File: src/rtl/mips_prog_loader_if.sv
// Host byte stream and pipeline memory write port of the program loader.
interface mips_prog_loader_if #(
  parameter int ADDR_W = 10
);
  logic [7:0]        in_data;
  logic              in_valid;
  logic              in_ready;
  logic              mem_we;
  logic [ADDR_W-1:0] mem_addr;
  logic [31:0]       mem_wdata;

  // Host / testbench side: drives bytes, observes the handshake and the writes.
  modport master (
    output in_data, in_valid,
    input  in_ready, mem_we, mem_addr, mem_wdata
  );

  // Loader side.
  modport slave (
    input  in_data, in_valid,
    output in_ready, mem_we, mem_addr, mem_wdata
  );
endinterface

File: src/rtl/mips_prog_loader.sv
// Byte-serial program loader: framed host bytes -> big-endian instruction
// words written to pipeline memory from address 0, then a start pulse, then
// wait for the processor to halt.
//
// state  | meaning
// -------+-----------------------------------------------------------
// IDLE   | hunt for the sync byte, other bytes dropped
// LEN_HI | receive high byte of the word count N
// LEN_LO | receive low byte of N and decide empty / too long / load
// BYTE   | receive 4 bytes of the next word, MSB first
// WRITE  | single memory write cycle, word_cnt advances
// START  | single cpu_start pulse
// RUN    | wait for cpu_halted
// ERR    | frame too long; swallow bytes until reset
module mips_prog_loader #(
  parameter int          ADDR_W    = 10,
  parameter logic [7:0]  SYNC_BYTE = 8'hA5
) (
  input  logic                clk1,
  input  logic                rst_n,
  mips_prog_loader_if.slave   host,
  output logic                cpu_start,
  input  logic                cpu_halted,
  output logic                busy,
  output logic                error,
  output logic [ADDR_W:0]     word_cnt
);

  typedef enum logic [2:0] {
    IDLE, LEN_HI, LEN_LO, BYTE, WRITE, START, RUN, ERR
  } state_t;

  state_t          state, state_nxt;
  logic [7:0]      len_hi;
  logic [15:0]     len;
  logic [23:0]     shreg;
  logic [1:0]      byte_idx;
  logic            acc;
  logic [15:0]     len_rx;
  logic            len_too_big;
  logic [ADDR_W:0] cnt_inc;

  // in_ready is registered from the next state, so it always reflects the
  // current state and a byte is never taken in WRITE, START or RUN.
  assign acc         = host.in_valid & host.in_ready;
  assign len_rx      = {len_hi, host.in_data};
  assign len_too_big = 32'(len_rx) > (32'd1 << ADDR_W);
  assign cnt_inc     = word_cnt + {{ADDR_W{1'b0}}, 1'b1};

  // State register.
  always_ff @(posedge clk1) begin
    if (!rst_n) state <= IDLE;
    else        state <= state_nxt;
  end

  // Next-state decode.
  always_comb begin
    state_nxt = state;
    unique case (state)
      IDLE:   if (acc && host.in_data == SYNC_BYTE) state_nxt = LEN_HI;
      LEN_HI: if (acc) state_nxt = LEN_LO;
      LEN_LO: begin
        if (acc) begin
          if (len_rx == 16'd0)  state_nxt = START;
          else if (len_too_big) state_nxt = ERR;
          else                  state_nxt = BYTE;
        end
      end
      BYTE:   if (acc && byte_idx == 2'd3) state_nxt = WRITE;
      WRITE:  state_nxt = (32'(cnt_inc) == 32'(len)) ? START : BYTE;
      START:  state_nxt = RUN;
      RUN:    if (cpu_halted) state_nxt = IDLE;
      ERR:    state_nxt = ERR;
      default: state_nxt = IDLE;
    endcase
  end

  // Registered status/strobe outputs, decoded from the state being entered.
  always_ff @(posedge clk1) begin
    if (!rst_n) begin
      host.in_ready <= 1'b1;
      host.mem_we   <= 1'b0;
      cpu_start     <= 1'b0;
      busy          <= 1'b0;
      error         <= 1'b0;
    end else begin
      host.in_ready <= (state_nxt != WRITE) && (state_nxt != START) &&
                       (state_nxt != RUN);
      host.mem_we   <= (state_nxt == WRITE);
      cpu_start     <= (state_nxt == START);
      busy          <= (state_nxt != IDLE) && (state_nxt != ERR);
      error         <= (state_nxt == ERR);
    end
  end

  // Datapath: length capture, word assembly, write address/data, word count.
  always_ff @(posedge clk1) begin
    if (!rst_n) begin
      len_hi         <= '0;
      len            <= '0;
      shreg          <= '0;
      byte_idx       <= '0;
      word_cnt       <= '0;
      host.mem_addr  <= '0;
      host.mem_wdata <= '0;
    end else begin
      unique case (state)
        IDLE:   if (acc && host.in_data == SYNC_BYTE) word_cnt <= '0;
        LEN_HI: if (acc) len_hi <= host.in_data;
        LEN_LO: begin
          if (acc) begin
            len      <= len_rx;
            byte_idx <= '0;
          end
        end
        BYTE: begin
          if (acc) begin
            shreg    <= {shreg[15:0], host.in_data};
            byte_idx <= byte_idx + 2'd1;
            // Last byte: present the full word to memory in the WRITE cycle.
            if (byte_idx == 2'd3) begin
              host.mem_addr  <= word_cnt[ADDR_W-1:0];
              host.mem_wdata <= {shreg, host.in_data};
            end
          end
        end
        WRITE:  word_cnt <= cnt_inc;
        default: ;
      endcase
    end
  end

endmodule

File: src/flat_wrapper.sv
// flat-port wrapper written by rule: the top's interface ports become plain ports
module mips_prog_loader_flat 
#(
  parameter int          ADDR_W    = 10,
  parameter logic [7:0]  SYNC_BYTE = 8'hA5
)
  (clk1, rst_n, cpu_start, cpu_halted, busy, error, word_cnt, host_in_data, host_in_valid, host_in_ready, host_mem_we, host_mem_addr, host_mem_wdata);
  mips_prog_loader_if #(.ADDR_W(ADDR_W)) host_i ();
  input  logic clk1;
  input  logic rst_n;
  output logic cpu_start;
  input  logic cpu_halted;
  output logic busy;
  output logic error;
  output logic [ADDR_W:0] word_cnt;
  input wire logic [$bits(host_i.in_data)-1:0] host_in_data;
  input wire logic [$bits(host_i.in_valid)-1:0] host_in_valid;
  output wire logic [$bits(host_i.in_ready)-1:0] host_in_ready;
  output wire logic [$bits(host_i.mem_we)-1:0] host_mem_we;
  output wire logic [$bits(host_i.mem_addr)-1:0] host_mem_addr;
  output wire logic [$bits(host_i.mem_wdata)-1:0] host_mem_wdata;
  assign host_i.in_data = host_in_data;
  assign host_i.in_valid = host_in_valid;
  assign host_in_ready = host_i.in_ready;
  assign host_mem_we = host_i.mem_we;
  assign host_mem_addr = host_i.mem_addr;
  assign host_mem_wdata = host_i.mem_wdata;
  mips_prog_loader #(.ADDR_W(ADDR_W), .SYNC_BYTE(SYNC_BYTE)) u_core (.clk1(clk1), .rst_n(rst_n), .host(host_i), .cpu_start(cpu_start), .cpu_halted(cpu_halted), .busy(busy), .error(error), .word_cnt(word_cnt));
endmodule
File: config.mk
export PLATFORM = ihp-sg13g2
export DESIGN_NAME = mips_prog_loader_flat
export DESIGN_NICKNAME = d
export VERILOG_FILES = /design/src/rtl/mips_prog_loader_if.sv /design/src/rtl/mips_prog_loader.sv /design/src/flat_wrapper.sv
export SDC_FILE = /design/constraint.sdc
export NUM_CORES = 1
export LEC_CHECK = 0
export ABC_AREA = 1
export BUFFER_PORTS_ARGS = -buffer_cell sg13g2_buf_4
export CORE_MARGIN = 17
export CORE_UTILIZATION = 47
export CTS_CLUSTER_SIZE = 7
export DETAILED_ROUTE_END_ITERATION = 16
export GPL_TIMING_DRIVEN = 1
export PLACE_DENSITY = 0.65
export SLEW_MARGIN = 5
export SYNTH_ARGS = -nofsm -noshare
export SYNTH_HDL_FRONTEND = slang
export SYNTH_SLANG_ARGS = --single-unit
File: constraint.sdc
create_clock -name clk1 -period 1.9 [get_ports clk1]
set_input_delay 0.19 -clock clk1 [delete_from_list [all_inputs] [get_ports clk1]]
set_output_delay 0.19 -clock clk1 [all_outputs]
set_load 0.005 [all_outputs]
File: ihp-sg13g2_excerpts/config.mk
# From ihp-sg13g2/config.mk (excerpt)
# The design's config.mk overrides what is set with ?=.
export DONT_USE_CELLS += \
sg13g2_lgcp_1 \
sg13g2_sighold \
sg13g2_slgcp_1 \
sg13g2_dfrbp_2
export IO_PLACER_V ?= Metal2
export IO_PLACER_H ?= Metal3
export CORE_MARGIN ?= 17.5
export PLACE_DENSITY ?= 0.65
export MIN_ROUTING_LAYER    ?= Metal2
export MAX_ROUTING_LAYER    ?= Metal5
File: ihp-sg13g2_excerpts/tech.lef
# From ihp-sg13g2/lef/sg13g2_tech.lef (excerpt)
LAYER Metal1
  TYPE ROUTING ;
  DIRECTION HORIZONTAL ;
  PITCH 0.42 ;
  WIDTH 0.16 ;
END Metal1
LAYER Metal2
  TYPE ROUTING ;
  DIRECTION VERTICAL ;
  PITCH 0.48 ;
  WIDTH 0.20 ;
END Metal2
LAYER Metal3
  TYPE ROUTING ;
  DIRECTION HORIZONTAL ;
  PITCH 0.42 ;
  WIDTH 0.20 ;
END Metal3
LAYER Metal4
  TYPE ROUTING ;
  DIRECTION VERTICAL ;
  PITCH 0.48 ;
  WIDTH 0.20 ;
END Metal4
LAYER Metal5
  TYPE ROUTING ;
  DIRECTION HORIZONTAL ;
  PITCH 0.42 ;
  WIDTH 0.20 ;
END Metal5
# From ihp-sg13g2/lef/sg13g2_stdcell.lef (excerpt)
SITE CoreSite
  CLASS CORE ;
  SIZE 0.48 BY 3.78 ;
END CoreSite
File: ihp-sg13g2_excerpts/setRC.tcl
# From ihp-sg13g2/setRC.tcl (excerpt)
# Resistance in kohm and capacitance in pF, per um of wire. Final timing uses extracted values instead.
set_layer_rc -layer Metal2 -resistance 2.53519E-03 -capacitance 1.69121E-04
set_layer_rc -layer Metal3 -resistance 1.54329E-03 -capacitance 1.82832E-04
set_layer_rc -layer Metal4 -resistance 6.31424E-04 -capacitance 1.66454E-04
set_layer_rc -layer Metal5 -resistance 6.84051E-04 -capacitance 8.57431E-05
set_wire_rc -signal -resistance 2.07259E-03 -capacitance 1.73072E-04
set_wire_rc -clock -resistance 2.48603E-03 -capacitance 1.44812E-04
File: ihp-sg13g2_excerpts/cells.lib
/* Parts of the Liberty data used for synthesis and timing (excerpt, values as in the source). It
   holds, for a selection of cell families, the type with the most instances after synthesis of the
   first run. Some cells of the worst setup path after layout of the first run are included. Delay
   tables are given for some arcs of that path. Other cells, attributes and tables are omitted. */
/* ihp-sg13g2/lib/sg13g2_stdcell_typ_1p20V_25C.lib */
library (sg13g2_stdcell_typ_1p20V_25C) {
  delay_model : table_lookup;
  capacitive_load_unit (1,pf);
  leakage_power_unit : "1pW";
  time_unit : "1ns";
  voltage_unit : "1V";
  input_threshold_pct_fall : 50;
  input_threshold_pct_rise : 50;
  nom_temperature : 25;
  nom_voltage : 1.2;
  output_threshold_pct_fall : 50;
  output_threshold_pct_rise : 50;
  slew_lower_threshold_pct_fall : 20;
  slew_lower_threshold_pct_rise : 20;
  slew_upper_threshold_pct_fall : 80;
  slew_upper_threshold_pct_rise : 80;
  operating_conditions (sg13g2_stdcell_typ_1p20V_25C) {
    process : 1;
    temperature : 25;
    voltage : 1.2;
  }
  lu_table_template (TIMING_DELAY_7x7ds1) {
    variable_1 : input_net_transition;
    variable_2 : total_output_net_capacitance;
  }
  cell (sg13g2_a21oi_1) {
    area : 9.072;
    cell_leakage_power : 114.477;
    pin (Y) {
      direction : "output";
      function : "!((A1*A2)+B1)";
    }
    pin (A1) {
      direction : "input";
      capacitance : 0.00301392;
    }
    pin (A2) {
      direction : "input";
      capacitance : 0.00304949;
    }
    pin (B1) {
      direction : "input";
      capacitance : 0.00287829;
    }
  }
  cell (sg13g2_dfrbpq_1) {
    area : 48.9888;
    cell_leakage_power : 510.516;
    pin (Q) {
      direction : "output";
      function : "IQ";
      timing () {
        related_pin : "CLK";
        timing_sense : non_unate;
        timing_type : rising_edge;
        cell_rise (TIMING_DELAY_7x7ds1) {
          index_1 ("0.0186, 0.0966, 0.174, 0.3294, 0.6408, 1.263, 2.5074");
          index_2 ("0.001, 0.0234, 0.039, 0.0648, 0.108, 0.18, 0.3");
          values ( \
            "0.156312, 0.221556, 0.264872, 0.336742, 0.456284, 0.655461, 0.98727", \
            "0.193883, 0.259702, 0.303134, 0.374646, 0.494267, 0.693571, 1.02603", \
            "0.219552, 0.28525, 0.328671, 0.400172, 0.519756, 0.718981, 1.05283", \
            "0.258003, 0.323679, 0.367198, 0.438686, 0.558207, 0.75734, 1.0894", \
            "0.313349, 0.378983, 0.422406, 0.494019, 0.613563, 0.812697, 1.14462", \
            "0.389671, 0.455303, 0.498808, 0.570266, 0.689911, 0.889149, 1.22102", \
            "0.492522, 0.55849, 0.601935, 0.673454, 0.793027, 0.992345, 1.32417" \
          );
        }
      }
    }
    pin (CLK) {
      direction : "input";
      capacitance : 0.00276968;
    }
    pin (D) {
      direction : "input";
      capacitance : 0.00141962;
    }
    pin (RESET_B) {
      direction : "input";
      capacitance : 0.00508666;
    }
    ff (IQ,IQN) {
      clear : "RESET_B'";
      clocked_on : "CLK";
      next_state : "D";
    }
  }
  cell (sg13g2_inv_2) {
    area : 7.2576;
    pin (Y) {
      direction : "output";
      function : "!(A)";
      timing () {
        related_pin : "A";
        timing_sense : negative_unate;
        timing_type : combinational;
        cell_fall (TIMING_DELAY_7x7ds1) {
          index_1 ("0.0186, 0.0966, 0.174, 0.3294, 0.6408, 1.263, 2.5074");
          index_2 ("0.001, 0.0468, 0.078, 0.1296, 0.216, 0.36, 0.6");
          values ( \
            "0.0173028, 0.0716669, 0.106156, 0.163123, 0.258475, 0.417396, 0.68226", \
            "0.0342181, 0.117249, 0.15504, 0.213225, 0.308645, 0.46743, 0.732307", \
            "0.0429622, 0.15119, 0.195612, 0.259395, 0.357625, 0.516723, 0.781222", \
            "0.0539328, 0.201876, 0.259013, 0.336465, 0.4471, 0.613105, 0.878538", \
            "0.0687964, 0.27678, 0.354385, 0.456963, 0.594909, 0.787725, 1.07158", \
            "0.0883517, 0.380479, 0.491683, 0.632519, 0.819937, 1.06572, 1.40555", \
            "0.113438, 0.515765, 0.676644, 0.88139, 1.14059, 1.48104, 1.92428" \
          );
        }
      }
    }
    pin (A) {
      direction : "input";
      capacitance : 0.00567488;
    }
  }
  cell (sg13g2_nand3_1) {
    area : 9.072;
    pin (Y) {
      direction : "output";
      function : "!(A*B*C)";
      timing () {
        related_pin : "C";
        timing_sense : negative_unate;
        timing_type : combinational;
        cell_fall (TIMING_DELAY_7x7ds1) {
          index_1 ("0.0186, 0.0966, 0.174, 0.3294, 0.6408, 1.263, 2.5074");
          index_2 ("0.001, 0.0234, 0.039, 0.0648, 0.108, 0.18, 0.3");
          values ( \
            "0.0571511, 0.192513, 0.285443, 0.439264, 0.696317, 1.12471, 1.839", \
            "0.0828929, 0.223763, 0.317191, 0.471129, 0.728545, 1.15743, 1.87152", \
            "0.099889, 0.250183, 0.344842, 0.499122, 0.756678, 1.18554, 1.8998", \
            "0.123249, 0.295429, 0.395541, 0.55316, 0.811579, 1.24064, 1.95658", \
            "0.153729, 0.37037, 0.482429, 0.65214, 0.919915, 1.35218, 2.06685", \
            "0.191117, 0.4857, 0.621321, 0.817591, 1.11162, 1.56554, 2.29138", \
            "0.248953, 0.650458, 0.832689, 1.07665, 1.42319, 1.93123, 2.70611" \
          );
        }
      }
    }
    pin (A) {
      direction : "input";
      capacitance : 0.00287977;
    }
    pin (B) {
      direction : "input";
      capacitance : 0.00300949;
    }
    pin (C) {
      direction : "input";
      capacitance : 0.00297917;
    }
  }
  cell (sg13g2_o21ai_1) {
    area : 9.072;
    cell_leakage_power : 126.64;
    pin (Y) {
      direction : "output";
      function : "!((A1+A2)*B1)";
    }
    pin (A1) {
      direction : "input";
      capacitance : 0.00337155;
    }
    pin (A2) {
      direction : "input";
      capacitance : 0.0033406;
    }
    pin (B1) {
      direction : "input";
      capacitance : 0.00320963;
    }
  }
}
# Word level (Yosys, flattened, before mapping)
# Index checks and enable logic that the tools add are counted.
# word_totals
word_cells	67
output_inout_bits	58
register_bits	111
inputBits	12
# classes
n_eq_ne	20
muxes	14
bitwise_logic	1
n_reduce_logical	16
magnitude_cmp	1
addsub	2
# ops
cell	n
$mux W3	8
$pmux W3 S8	1
$pmux W11 S2	1
$eq A3 B3 Y1 const B	7
$eq A11 B16 Y1	1
$gt A16 B11 Y1 const B	1
$logic_not A16 Y1	1
$ne A3 B3 Y1 const B	4
$add A11 B1 Y11 const B	1
$mux W11	1
$eq A8 B8 Y1 const B	1
$reduce_and A2 Y1	4
$eq A3 B2 Y1 const B	2
$ne A2 B1 Y1 const B	3
$reduce_and A3 Y1	2
$logic_and A1 B1 Y1	5
$mux W2	2
$pmux W2 S2	1
$reduce_bool A2 Y1	2
$eq A3 B1 Y1 const B	1
$logic_not A3 Y1	1
$reduce_bool A3 Y1	1
$add A2 B1 Y2 const B	1
$eq A2 B2 Y1 const B	1
$and A1 B1 Y1	1

# Logic depth before layout (Yosys ltp)
# Gate-level depths: netlist of the first run.
# logic_depth
depth_word	8
depth_mapped	19
depth_no_buf	18

# Worst setup path before layout of the first run
# Ideal clock, no wire load.
# synth_timing
path_type	reg-to-reg
from	register u_core.word_cnt[1]
to	register u_core.busy
setup_ps	120
n_path_buf	1
path_stages_with_launch	14
slack_ps	331
period_less_slack_ps	1569
required_time_ps	1780
arrival_time_ps	1449
cell_sequence	dfrbpq_1 buf_8 nand2_2 nor3_2 nand4_1 nor3_2 xnor2_1 xor2_1 nand3_1 nand2_2 nand3_1 nand2_2 nor2_1 nor2_1
# synth_via
elab_chain_cells	6
elab_cells_between_ends	7
cone_classes	add/sub (1); eq/ne (2); mux (2); reduce/logical (2)
# synth_rtl
element	line_no	rtl
start, declared	mips_prog_loader.sv:26	output logic [ADDR_W:0] word_cnt
start signal, assigned	mips_prog_loader.sv:127	WRITE: word_cnt <= cnt_inc;
$add A11 B1 Y11 (*)	mips_prog_loader.sv:48	assign cnt_inc = word_cnt + {{ADDR_W{1'b0}}, 1'b1};
$eq A11 B16 Y1 (*)	mips_prog_loader.sv:70	WRITE: state_nxt = (32'(cnt_inc) == 32'(len)) ? START : BYTE;
$mux W3 (*)	mips_prog_loader.sv:70	
$pmux W3 S8 (*)	mips_prog_loader.sv:59	unique case (state)
$ne A3 B3 Y1 or $reduce_bool A3 Y1 (tied branches)	mips_prog_loader.sv:91	busy <= (state_nxt != IDLE) && (state_nxt != ERR);
$logic_and A1 B1 Y1 (*)	mips_prog_loader.sv:91	
end signal, assigned	mips_prog_loader.sv:91	
end, declared	mips_prog_loader.sv:24	output logic busy,
# Mark *: on every way between the ends. The rest lies on a longest branch, timed or not.
# A chain may end at the register's enable or synchronous reset.

# Final worst setup path of the first run
# layout_timing
from	register u_core.word_cnt[3]
to	register u_core.state[1]
# layout_via
elab_chain_cells	4
# layout_rtl
element	line_no	rtl
$add A11 B1 Y11	mips_prog_loader.sv:48	
$eq A11 B16 Y1	mips_prog_loader.sv:70	
$mux W3	mips_prog_loader.sv:70	
$pmux W3 S8	mips_prog_loader.sv:59	
end signal, assigned	mips_prog_loader.sv:53	else state <= state_nxt;
end, declared	mips_prog_loader.sv:33	state_t state, state_nxt;
# No other way between the ends.

# The excerpt's cells in the synthesized netlist of the first run
# synth_cell_usage
cell	n	total_area_um2
dfrbpq_1	111	5437.8
o21ai_1	93	843.7
a21oi_1	77	698.5
nand3_1	45	408.2
inv_2	2	14.5
other types (23)	225	1776.2
total	553	9179.0

# Slew, load and delay along the final worst setup path of the first run
# With extracted wires. A load is pins plus wire; the timer also models wire resistance, so a delay can differ from the table's value at that load.
# layout_path_start
path_type	reg-to-reg
launch_clock_arrival_ns	0.3002
# layout_arcs
cell	arc	edges	input_wire_delay_ns	input_transition_ns	fanout	load_cap_pF	arc_delay_ns
dfrbpq_1	CLK -> Q	rise -> rise	0.0000	0.0302	4	0.0207	0.2192
inv_2	A -> Y	rise -> fall	0.0002	0.0911	4	0.0222	0.0704
nor3_2	B -> Y	fall -> rise	0.0002	0.0526	2	0.0076	0.1053
nand4_1	A -> Y	rise -> fall	0.0000	0.0864	1	0.0058	0.1198
buf_2	A -> X	fall -> fall	0.0001	0.1060	4	0.0174	0.1227
nor3_2	B -> Y	fall -> rise	0.0001	0.0406	5	0.0274	0.1901
xnor2_1	B -> Y	rise -> rise	0.0002	0.2036	2	0.0123	0.1802
xor2_1	B -> X	rise -> rise	0.0001	0.1501	1	0.0047	0.1425
nand3_1	C -> Y	rise -> fall	0.0000	0.0690	2	0.0112	0.1366
nand2_2	A -> Y	fall -> rise	0.0001	0.1138	2	0.0087	0.0571
nand3_1	A -> Y	rise -> fall	0.0001	0.0495	3	0.0135	0.1324
buf_1	A -> X	fall -> fall	0.0000	0.1400	1	0.0044	0.1052
and2_1	A -> X	fall -> fall	0.0000	0.0276	1	0.0043	0.0684
# layout_capture
arrival_time_ns	1.9513
required_time_ns	2.0860
slack_ns	0.1347

==> impl_metrics.csv, run 1 <==
group,metric,value,unit
status,status,"finished, violations left",
status,violations,"max-fanout violations",
worst_setup_path,critPathKind,"reg -> reg",
sta,final-max-slew-violation-count,0,
final_layout,nets,787,
worst_setup_path,cp.required,2.09,ns
synth,ys_top_cells_by_area,"dfrbpq_1 59%, o21ai_1 9.2%, a21oi_1 7.6%, nand3_1 4.4%, inv_1 4.2%",
power,p_sw,0.712,mW
hold_path,hp-class,"in -> reg",
synth,synth_cell_types,28,
die,die_area,30200,sq um
final_layout,antenna_cells,0,
final_layout,final_core_util,0.627,
run,maxCapViolCount,0,
synth,ys_top_cells_by_count,"111 x dfrbpq_1, 93 x o21ai_1, 77 x a21oi_1, 71 x inv_1, 49 x nand2_1",
routing,routedWlPerCell,22.2,um
routing,drt_first_pass_iters,4,
final_layout,fin_area,11900,sq um
clocking,clkTransAtPathRegs,0.03,ns
synth,synth.largest_area_cell,"dfrbpq_1",
sta,relSlewSlack,0.861,
sta,fin_worst_skew,0.00935,ns
sta,tightestPinTransition,0.349,ns
placed_design,hpwl,13500,um
global_routing,grt_max_degree,17,
power,pwr-share-comb,0.017,
synth,synth_area_per_cell,16.6,sq um
die,die_w,174,um
sta,period_share,0.929,
clocking,numCtsBuffers,17,
placed_design,io_buffers,69,
synth,syn_inst,553,
power,seq_power_share,0.613,
worst_setup_path,crit_arrival,1.95,ns
routing,wl,17200,um
routing,dr_total_vias,4152,
sta,drv_fanout,1,
power,p_per_area,434,nW/um^2
routing,drc,0,
clocking,ctsHoldBuffers,0,
clocking,cts-root-buf,"buf_8",
sta,final.min_clock_period,1.77,ns
worst_setup_path,endpoint_kind,"register",
power,swShare,0.138,
synth,ys_seq_area_frac,0.592,
power,peakVddDrop,10500,uV
die,io_pins,70,
worst_setup_path,worstSetupStartpointType,"register",
placed_design,dp_slack,0.140,ns
global_routing,grt_pass1_wl,27500,um
placed_design,gp_congestion,0.516,
clocking,cts.sinks,111,
worst_setup_path,r2r-start,"u_core.word_cnt[3]",
sta,fmax,566,MHz
power,power.leakage,507,nW
global_routing,grt_pass1_vias,4366,
die,initial_core_util,0.485,
synth,synthesis.area,9180,sq um
clocking,cts_buffer_depth,2,
final_layout,area_growth,29.3,%
synth,netlist.area_leader.share,0.592,
sta,fin_hold_ws,0.109,ns
routing,routed_via_density,5.36,
synth,synth-main-ff-cell,"dfrbpq_1",
worst_setup_path,crit_start,"u_core.word_cnt[3]",
global_routing,grtUsageTotal,0.0788,
final_layout,instances_no_fill,774,
hold_path,min_from,"host_in_data[1]",
clocking,clk_latency,0.30,ns
placed_design,placed_cell_area,11100,sq um
die,tapCellCount,0,
sta,setup_slack,0.135,ns
power,power.clock.fraction,0.370,
clocking,htree_levels,4,
die,fp.dieH,174,um
global_routing,grt.overflow.total,0,
final_layout,final_layout_size_suffix_gt1_frac,0.134,
synth,synth_seq_cells,111,
worst_setup_path,crit_fanout,5,
synth,post-synth-top-count-cell,"dfrbpq_1",
die,fp.coreArea,18900,sq um
die,fp-row-count,36,
synth,yosysWarnings,1,
power,internal_power,4.44,mW
sta,timing.final.setup_violations,0,
placed_design,placed_cells,751,
routing,drtIter0Drc,177,
global_routing,antenna_found_initial,0,
clocking,cts_tree,"built",
sta,hold_violations,0,
routing,postRouteAntennaNets,0,
[flip-flops by register name, indices dropped and copies added (netlist names)]
name                   count
u_core.host.mem_wdata     32
u_core.shreg              24
u_core.len                16
u_core.word_cnt           11
u_core.host.mem_addr      10
u_core.len_hi              8
u_core.state               3
u_core.byte_idx            2
u_core.busy                1
u_core.cpu_start           1
u_core.error               1
u_core.host.in_ready       1
u_core.host.mem_we         1
[area by class of cell]
class | count | area [sq um]
Clock buffer | 17 | 749
Tie cell | 111 | 806
Clock inverter | 1 | 5.44
Timing Repair Buffer | 126 | 1420
Multi-Input combinational cell | 335 | 3040
Sequential cell | 111 | 5440
Fill cell | 994 | 7070
Inverter | 73 | 403
[what timing repair did]
action,in CTS,in global routing
endpoints found under the hold margin,0,0
setup buffers,0,5
endpoints found under the setup margin,0,5
resized for setup,0,5
[cells by family (layout without fill, tap and decap cells)]
| family | after synthesis | after routing | share of synthesized area |
|---|---|---|---|
| AOI/OAI and AO/OA | 175 | 175 | 0.175 |
| and+or+nand+nor | 151 | 151 | 0.142 |
| DFF | 111 | 111 | 0.592 |
| buffers and inverters | 106 | 217 | 0.0755 |
| xor gates and xnor gates | 9 | 9 | 0.0142 |
| other | 1 | 111 | 0.000791 |
[path summary, 6_finish.rpt]
check	end	slack, ns	cells after the start
hold / removal	u_core.len_hi[1]	0.11	3
setup reg to reg	u_core.state[1]	0.13	12
hold reg to reg	u_core.host.mem_wdata[31]	0.29	2
setup / recovery	u_core.state[1]	0.13	12
[critical path: stages, from the launching register on]
cell and delay, ns:
dfrbpq_1 0.22, inv_2 0.07, nor3_2 0.11, nand4_1 0.12, buf_2 0.12, nor3_2 0.19
xnor2_1 0.18, xor2_1 0.14, nand3_1 0.14, nand2_2 0.06, nand3_1 0.13, buf_1 0.11
and2_1 0.07
[layer usage]
layer / up-vias / routed length, um / global-route usage
Metal2: 1831 / 9070 / 0.192
Metal3: 53 / 8000 / 0.130
Metal5: - / 4 / 0
Metal4: 2 / 148 / 0.000599
Metal1: 2266 / - / -
[through the flow]
step | total power, mW | setup TNS, ns
after detailed placement | 3.27 | 0
final | 5.15 | 0
after global routing | 5.28 | -0.0774
after CTS | 5.18 | 0
after floorplan | 3.24 | 0
after global placement | 3.27 | 0
[power groups by stage]
stage | combinational [mW] | clock, mW | sequential, mW
2_1_floorplan | 0.0506 | 0 | 3.19
3_3_place_gp | 0.0827 | 0 | 3.19
3_5_place_dp | 0.0832 | 0 | 3.19
4_1_cts | 0.0835 | 1.94 | 3.16
5_1_grt | 0.0992 | 2.03 | 3.16
6_report | 0.0866 | 1.91 | 3.16
[cell usage in the layout, fill, tap and decap left out]
| cell type | netlist | final |
|---|---|---|
| nand3b_1 | 2 | 2 |
| buf_4 | 2 | 69 |
| nand2b_1 | 4 | 4 |
| dfrbpq_1 | 111 | 110 |
| nand3_1 | 45 | 45 |
| nor4_1 | 4 | 4 |
| dfrbpq_2 | 0 | 1 |
| buf_8 | 2 | 1 |
| and2_1 | 1 | 1 |
| a22oi_1 | 2 | 2 |
| buf_16 | 0 | 16 |
| tiehi | 1 | 111 |
| nor2_2 | 2 | 2 |
| xor2_1 | 4 | 4 |
| nor2_1 | 20 | 20 |
| o21ai_1 | 93 | 93 |
| nand2_2 | 3 | 4 |
| nor3_1 | 7 | 7 |
| xnor2_1 | 5 | 5 |
| inv_2 | 2 | 3 |
| buf_2 | 3 | 4 |
| nand2_1 | 49 | 48 |
| nor2b_2 | 1 | 1 |
| a221oi_1 | 3 | 3 |
| nor2b_1 | 5 | 5 |
| nand4_1 | 5 | 5 |
| nor3_2 | 3 | 3 |
| inv_1 | 71 | 71 |
| a21oi_1 | 77 | 77 |
| buf_1 | 26 | 53 |
No activity file was read; power rests on OpenSTA's default activity.
==> run 2, diff against run 1 <==
--- a/config.mk
+++ b/config.mk
@@ -6,13 +6,13 @@
 export NUM_CORES = 1
 export LEC_CHECK = 0
 export ABC_AREA = 1
-export BUFFER_PORTS_ARGS = -buffer_cell sg13g2_buf_4
+export BUFFER_PORTS_ARGS = -buffer_cell sg13g2_buf_2
 export CORE_MARGIN = 17
 export CORE_UTILIZATION = 47
 export CTS_CLUSTER_SIZE = 7
 export DETAILED_ROUTE_END_ITERATION = 16
 export GPL_TIMING_DRIVEN = 1
-export PLACE_DENSITY = 0.65
+export PLACE_DENSITY = 0.68
 export SLEW_MARGIN = 5
 export SYNTH_ARGS = -nofsm -noshare
 export SYNTH_HDL_FRONTEND = slang
==> run 2 against run 1 <==
Against the previous run: the run still ends with max-fanout violations unresolved; via count up 1.7%; combinational power shrank 5.2%; routed wire length increased by 1.6%; clock-buffer cell count unchanged; cell count decreased by 0.78%; global-route usage increased by 0.13 points; final area shrank 3.5%; clock skew is 0.010 ns higher; maximum frequency rose by 1.3%; largest power group unchanged; first-iteration DRC count did not move; critical endpoint unchanged.
==> impl_metrics.csv, run 2 (synthesis results as in run 1) <==
group,metric,value,unit
clocking,clkTransAtPathRegs,0.03,ns
routing,drc,0,
power,p_sw,0.700,mW
placed_design,gp_congestion,0.514,
clocking,cts-root-buf,"buf_8",
placed_design,hpwl,13600,um
power,seq_power_share,0.615,
worst_setup_path,rrSetupSlack,0.16,ns
die,die_area,30200,sq um
global_routing,top_usage_layer,"Metal2",
global_routing,use_metal4,0.00180,
worst_setup_path,crit_fanout,5,
sta,fmax,574,MHz
global_routing,use_metal3,0.128,
global_routing,grt_pass1_wl,27900,um
placed_design,placed_cell_area,10600,sq um
worst_setup_path,r2r-start,"u_core.word_cnt[3]",
worst_setup_path,critPathKind,"reg -> reg",
routing,dr_total_vias,4221,
placed_design,dp_slack,0.116,ns
final_layout,largest_reg_flops,32,
power,power.leakage,519,nW
final_layout,fillers,1030,
worst_setup_path,endpoint_kind,"register",
power,peakVddDrop,10400,uV
routing,drtIter0Drc,177,
die,die_w,174,um
routing,postRouteAntennaNets,0,
power,internal_power,4.44,mW
final_layout,nets,781,
worst_setup_path,cp.required,2.08,ns
hold_path,hp-class,"in -> reg",
global_routing,grt_util_metal2,0.199,
die,io_pins,70,
sta,final.min_clock_period,1.74,ns
global_routing,grtUsageTotal,0.0801,
clocking,ctsHoldBuffers,0,
final_layout,antenna_cells,0,
sta,fin_worst_skew,0.0198,ns
routing,drt_first_pass_iters,4,
clocking,cts.sinks,111,
worst_setup_path,reg2reg_depth,12,
global_routing,antenna_found_initial,0,
routing,routed_via_density,5.50,
global_routing,grt_pass1_vias,4355,
final_layout,mostFrequentLayoutCell,"tiehi",
sta,setup_slack,0.158,ns
global_routing,grt.overflow.total,0,
sta,period_share,0.917,
die,fp.coreArea,18900,sq um
worst_setup_path,crit_arrival,1.92,ns
global_routing,grt_max_degree,17,
final_layout,final_core_util,0.605,
die,fp.dieH,174,um
sta,hold_violations,0,
power,finalPower,5.14,mW
worst_setup_path,crit_path_end,"u_core.state[1]",
worst_setup_path,crit_start,"u_core.word_cnt[3]",
die,initial_core_util,0.485,
power,swShare,0.136,
status,status,"finished, violations left",
worst_setup_path,r2r-end,"u_core.state[1]",
final_layout,final_cell_mix,"111 x tiehi, 110 x dfrbpq_1, 93 x o21ai_1, 77 x a21oi_1, 76 x buf_2",
final_layout,regMostFlops,"u_core.host.mem_wdata",
worst_setup_path,cp_cell_sequence,"inv_1 -> nor3_2 -> nand4_1 -> buf_2 -> nor3_2 -> xnor2_1 -> xor2_1 -> nand3_1 -> nand2_2 -> nand3_1 -> buf_1 -> and2_1",
die,tapCellCount,0,
final_layout,area_growth,24.8,%
sta,drv_fanout,1,
sta,final-max-slew-violation-count,0,
clocking,cts_buffer_depth,2,
die,fp-row-count,36,
status,violations,"max-fanout violations",
clocking,cts_tree,"built",
sta,timing.final.setup_violations,0,
routing,routedWlPerCell,22.8,um
clocking,htree_levels,4,
sta,tightestPinTransition,0.333,ns
final_layout,top_regs,"u_core.host.mem_wdata (32), u_core.shreg (24), u_core.len (16)",
worst_setup_path,critPathMaxStageDelay,0.21,ns
power,pwr-share-comb,0.016,
run,maxCapViolCount,0,
clocking,numCtsBuffers,17,
worst_setup_path,worstSetupStartpointType,"register",
worst_setup_path,crit_path_top_delay_cell,"dfrbpq_1",
routing,wl,17500,um
final_layout,final_layout_size_suffix_gt1_frac,0.138,
placed_design,io_buffers,69,
sta,relSlewSlack,0.867,
power,p_per_area,448,nW/um^2
power,power.clock.fraction,0.369,
final_layout,fin_area,11500,sq um
clocking,clk_latency,0.31,ns
## run 2: critical path, delay by kind of cell (launching register included)
kind	cells	cell delay [ns]
AND/OR/NAND/NOR	7	0.79
buffers and inverters	3	0.32
XOR/XNOR	2	0.30
flip-flops	1	0.21
## run 2: cell type report
cell class / count / area [sq um] / area share
Timing Repair Buffer: 120 / 1010 / 0.0880
Multi-Input combinational cell: 335 / 3050 / 0.266
Sequential cell: 111 / 5440 / 0.475
Clock inverter: 1 / 5.44 / 0.000475
Clock buffer: 17 / 749 / 0.0654
Inverter: 73 / 401 / 0.0350
Tie cell: 111 / 806 / 0.0703
## run 2: worst min path at each step
stage | start | to | cells after the start
detailed placement | u_core.shreg[17] | u_core.host.mem_wdata[25] | 2
finish | host_in_data[7] | u_core.len_hi[7] | 3
CTS | host_in_data[7] | u_core.len_hi[7] | 3
floorplan | u_core.shreg[18] | u_core.host.mem_wdata[26] | 2
global route | host_in_data[1] | u_core.len_hi[1] | 3
global placement | u_core.shreg[23] | u_core.host.mem_wdata[31] | 2
## run 2: metal layers
| metal | wire length [um] | up-vias | share of wire |
|---|---|---|---|
| Metal5 | 0 | - | 0 |
| Metal4 | 389 | 0 | 0.022 |
| Metal3 | 7870 | 71 | 0.45 |
| Metal2 | 9230 | 1891 | 0.53 |
| Metal1 | - | 2259 | - |
## run 2: repair_timing
| item | 4_1_cts | 5_1_grt |
|---|---|---|
| setup buffers | 0 | 6 |
| endpoints found under the hold margin | 0 | 0 |
| endpoints found under the setup margin | 0 | 10 |
| resized for setup | 0 | 5 |
## run 2: power by group through the flow
stage          sequential, mW  combinational (mW)  clock (mW)
6_report                 3.16              0.0821        1.89
5_1_grt                  3.16              0.0939        2.01
4_1_cts                  3.16              0.0780        1.94
3_5_place_dp             3.19              0.0775           0
3_3_place_gp             3.19              0.0769           0
2_1_floorplan            3.19              0.0506           0
## run 2: per-stage QoR
step	cells	setup TNS, ns	hold slack [ns]
floorplan	663	0	0.267
global placement	744	0	0.282
detailed placement	744	0	0.283
CTS	762	0	0.101
global route	768	-0.0979	0.110
finish	768	0	0.119
==> run 3, diff against run 2 <==
--- a/config.mk
+++ b/config.mk
@@ -7,12 +7,15 @@
 export LEC_CHECK = 0
 export ABC_AREA = 1
 export BUFFER_PORTS_ARGS = -buffer_cell sg13g2_buf_2
+export CELL_PAD_IN_SITES_DETAIL_PLACEMENT = 0
+export CELL_PAD_IN_SITES_GLOBAL_PLACEMENT = 2
 export CORE_MARGIN = 17
-export CORE_UTILIZATION = 47
+export CORE_UTILIZATION = 38
 export CTS_CLUSTER_SIZE = 7
 export DETAILED_ROUTE_END_ITERATION = 16
+export GPL_ROUTABILITY_DRIVEN = 0
 export GPL_TIMING_DRIVEN = 1
-export PLACE_DENSITY = 0.68
+export PLACE_DENSITY = 0.8
 export SLEW_MARGIN = 5
 export SYNTH_ARGS = -nofsm -noshare
 export SYNTH_HDL_FRONTEND = slang
==> constraint.sdc (replaced) <==
create_clock -name clk1 -period 1.64 [get_ports clk1]
set_input_delay 0.164 -clock clk1 [delete_from_list [all_inputs] [get_ports clk1]]
set_output_delay 0.164 -clock clk1 [all_outputs]
set_load 0.005 [all_outputs]
==> run 3 against run 2 <==
Against the previous run: the flow still finishes with violations (max-fanout violations); sequential share of layout area shrank 0.96 points; maximum frequency grew 7.2%; core utilization shrank 11 points; via count grew 0.81%; die area grew 19%; power grew 16%; routed wire length grew 3.9%.
==> impl_metrics.csv, run 3 (synthesis results as in run 1) <==
group,metric,value,unit
status,status,"finished, violations left",
status,violations,"max-fanout violations",
die,fp.coreArea,23400,sq um
final_layout,regMostFlops,"u_core.host.mem_wdata",
clocking,clkTransAtPathRegs,0.03,ns
worst_setup_path,cp_num_buf_inv,1,
clocking,numCtsBuffers,17,
final_layout,fillers,1404,
die,fp-row-count,40,
sta,setup_slack,0.0148,ns
worst_setup_path,cp.required,1.83,ns
sta,rsz0062_at_grt,"yes",
worst_setup_path,worstSetupStartpointType,"register",
clocking,clk_latency,0.31,ns
sta,relSlewSlack,0.903,
worst_setup_path,crit_arrival,1.81,ns
global_routing,grt_pass1_wl,28700,um
power,power.leakage,781,nW
sta,fin_hold_ws,0.0798,ns
hold_path,hp-class,"in -> reg",
final_layout,final_core_util,0.499,
worst_setup_path,endpoint_kind,"register",
clocking,cts_buffer_depth,2,
die,die_w,189,um
sta,fin_worst_skew,0.0102,ns
routing,dr_total_vias,4255,
final_layout,largest_reg_flops,32,
routing,dr_wl_metal4,231,um
global_routing,grt_pass1_vias,4547,
clocking,cts_tree,"built",
die,tapCellCount,0,
routing,postRouteAntennaNets,0,
die,io_pins,70,
sta,final.min_clock_period,1.63,ns
final_layout,antenna_cells,0,
die,initial_core_util,0.392,
sta,fmax,615,MHz
routing,drc,0,
worst_setup_path,path_delay_family,"simple AND/OR/NAND/NOR gates",
sta,period_share,0.991,
final_layout,top_regs,"u_core.host.mem_wdata (32), u_core.shreg (24), u_core.len (16)",
power,p_per_area,511,nW/um^2
run,maxCapViolCount,0,
worst_setup_path,cp_cell_sequence,"nand3_1 -> nor3_2 -> nand4_1 -> buf_1 -> nand2_1 -> nand3_1 -> nand2_1 -> nor2b_1 -> nand3_1 -> nand2_2 -> nand3_1 -> nand2_2 -> nor2_1 -> nor2_1",
clocking,cts-root-buf,"buf_8",
routing,wl_metal3,8660,um
routing,routedWlPerCell,22.8,um
routing,drt-metal2-wl,9280,um
final_layout,final_cell_mix,"111 x tiehi, 108 x dfrbpq_1, 93 x o21ai_1, 78 x buf_2, 77 x a21oi_1",
final_layout,final_layout_size_suffix_gt1_frac,0.145,
clocking,ctsHoldBuffers,0,
sta,tightestPinTransition,0.244,ns
placed_design,hpwl,14300,um
worst_setup_path,critPathMaxStageDelay,0.21,ns
global_routing,antenna_found_initial,0,
final_layout,area_growth,27.5,%
sta,drv_fanout,1,
sta,timing.final.setup_violations,0,
placed_design,dp_slack,-0.0172,ns
routing,drt_first_pass_iters,4,
die,die_area,35900,sq um
global_routing,grtUsageTotal,0.0702,
sta,final-max-slew-violation-count,0,
sta,hold_violations,0,
clocking,cts.sinks,111,
worst_setup_path,crit_fanout,5,
worst_setup_path,crit_path_top_delay_cell,"dfrbpq_2",
worst_setup_path,critPathKind,"reg -> reg",
clocking,htree_levels,4,
routing,wl,18200,um
final_layout,mostFrequentLayoutCell,"tiehi",
global_routing,grt_max_degree,17,
global_routing,grt.overflow.total,0,
final_layout,nets,811,
worst_setup_path,critPathMostFrequentCell,"nand3_1",
placed_design,io_buffers,69,
power,peakVddDrop,7380,uV
die,fp.dieH,189,um
routing,drtIter0Drc,184,
routing,routed_via_density,5.33,
run 3: layout make-up:
class / count / area, sq um / area share
Clock inverter: 1 / 5.44 / 0.000465
Sequential cell: 111 / 5440 / 0.465
Timing Repair Buffer: 150 / 1240 / 0.106
Clock buffer: 17 / 749 / 0.0640
Tie cell: 111 / 806 / 0.0688
Multi-Input combinational cell: 335 / 3060 / 0.261
Inverter: 73 / 403 / 0.0344
run 3: worst reg2reg max path: stages, from the launching register on:
cell      delay, ns
dfrbpq_2       0.21
nand3_1        0.16
nor3_2         0.12
nand4_1        0.14
buf_1          0.12
nand2_1        0.05
nand3_1        0.08
nand2_1        0.05
nor2b_1        0.09
nand3_1        0.13
nand2_2        0.05
nand3_1        0.13
nand2_2        0.08
nor2_1         0.04
nor2_1         0.05
run 3: repair_timing:
item                       4_1_cts  5_1_grt
setup buffers                    1       12
setup endpoints to repair        3       28
pin swaps                        1       10
gates resized for setup          0       14
run 3: routing by layer:
metal / vias to the layer above / track usage / part of all wire
Metal5: - / 0 / 0
Metal2: 1898 / 0.163 / 0.51
Metal4: 0 / 0 / 0.013
Metal3: 33 / 0.122 / 0.48
Metal1: 2324 / - / -
run 3: where the power goes:
part           total (mW)  internal (mW)  switching (mW)
sequential           3.66           3.66        0.000260
combinational      0.0958         0.0173          0.0784
clock                2.22           1.46           0.757
total                5.98           5.14           0.836
run 3: worst paths after layout:
check,slack [ns],endpoint,depth (start not counted),from
worst max-delay path,0.01,u_core.busy,14,u_core.word_cnt[2]
worst min-delay path,0.08,u_core.len_hi[2],3,host_in_data[2]
worst max register to register,0.01,u_core.busy,14,u_core.word_cnt[2]
worst min register to register,0.29,u_core.host.mem_wdata[31],2,u_core.shreg[23]
run 3: stage by stage:
stage | setup TNS, ns | cells | total power [mW] | instance area (sq um)
4_1_cts | 0 | 786 | 6.03 | 11600
5_1_grt | -0.910 | 798 | 6.14 | 11700
3_3_place_gp | 0 | 767 | 3.79 | 10800
3_5_place_dp | -0.0336 | 767 | 3.79 | 10800
6_report | 0 | 798 | 5.98 | 11700
2_1_floorplan | 0 | 663 | 3.75 | 9980
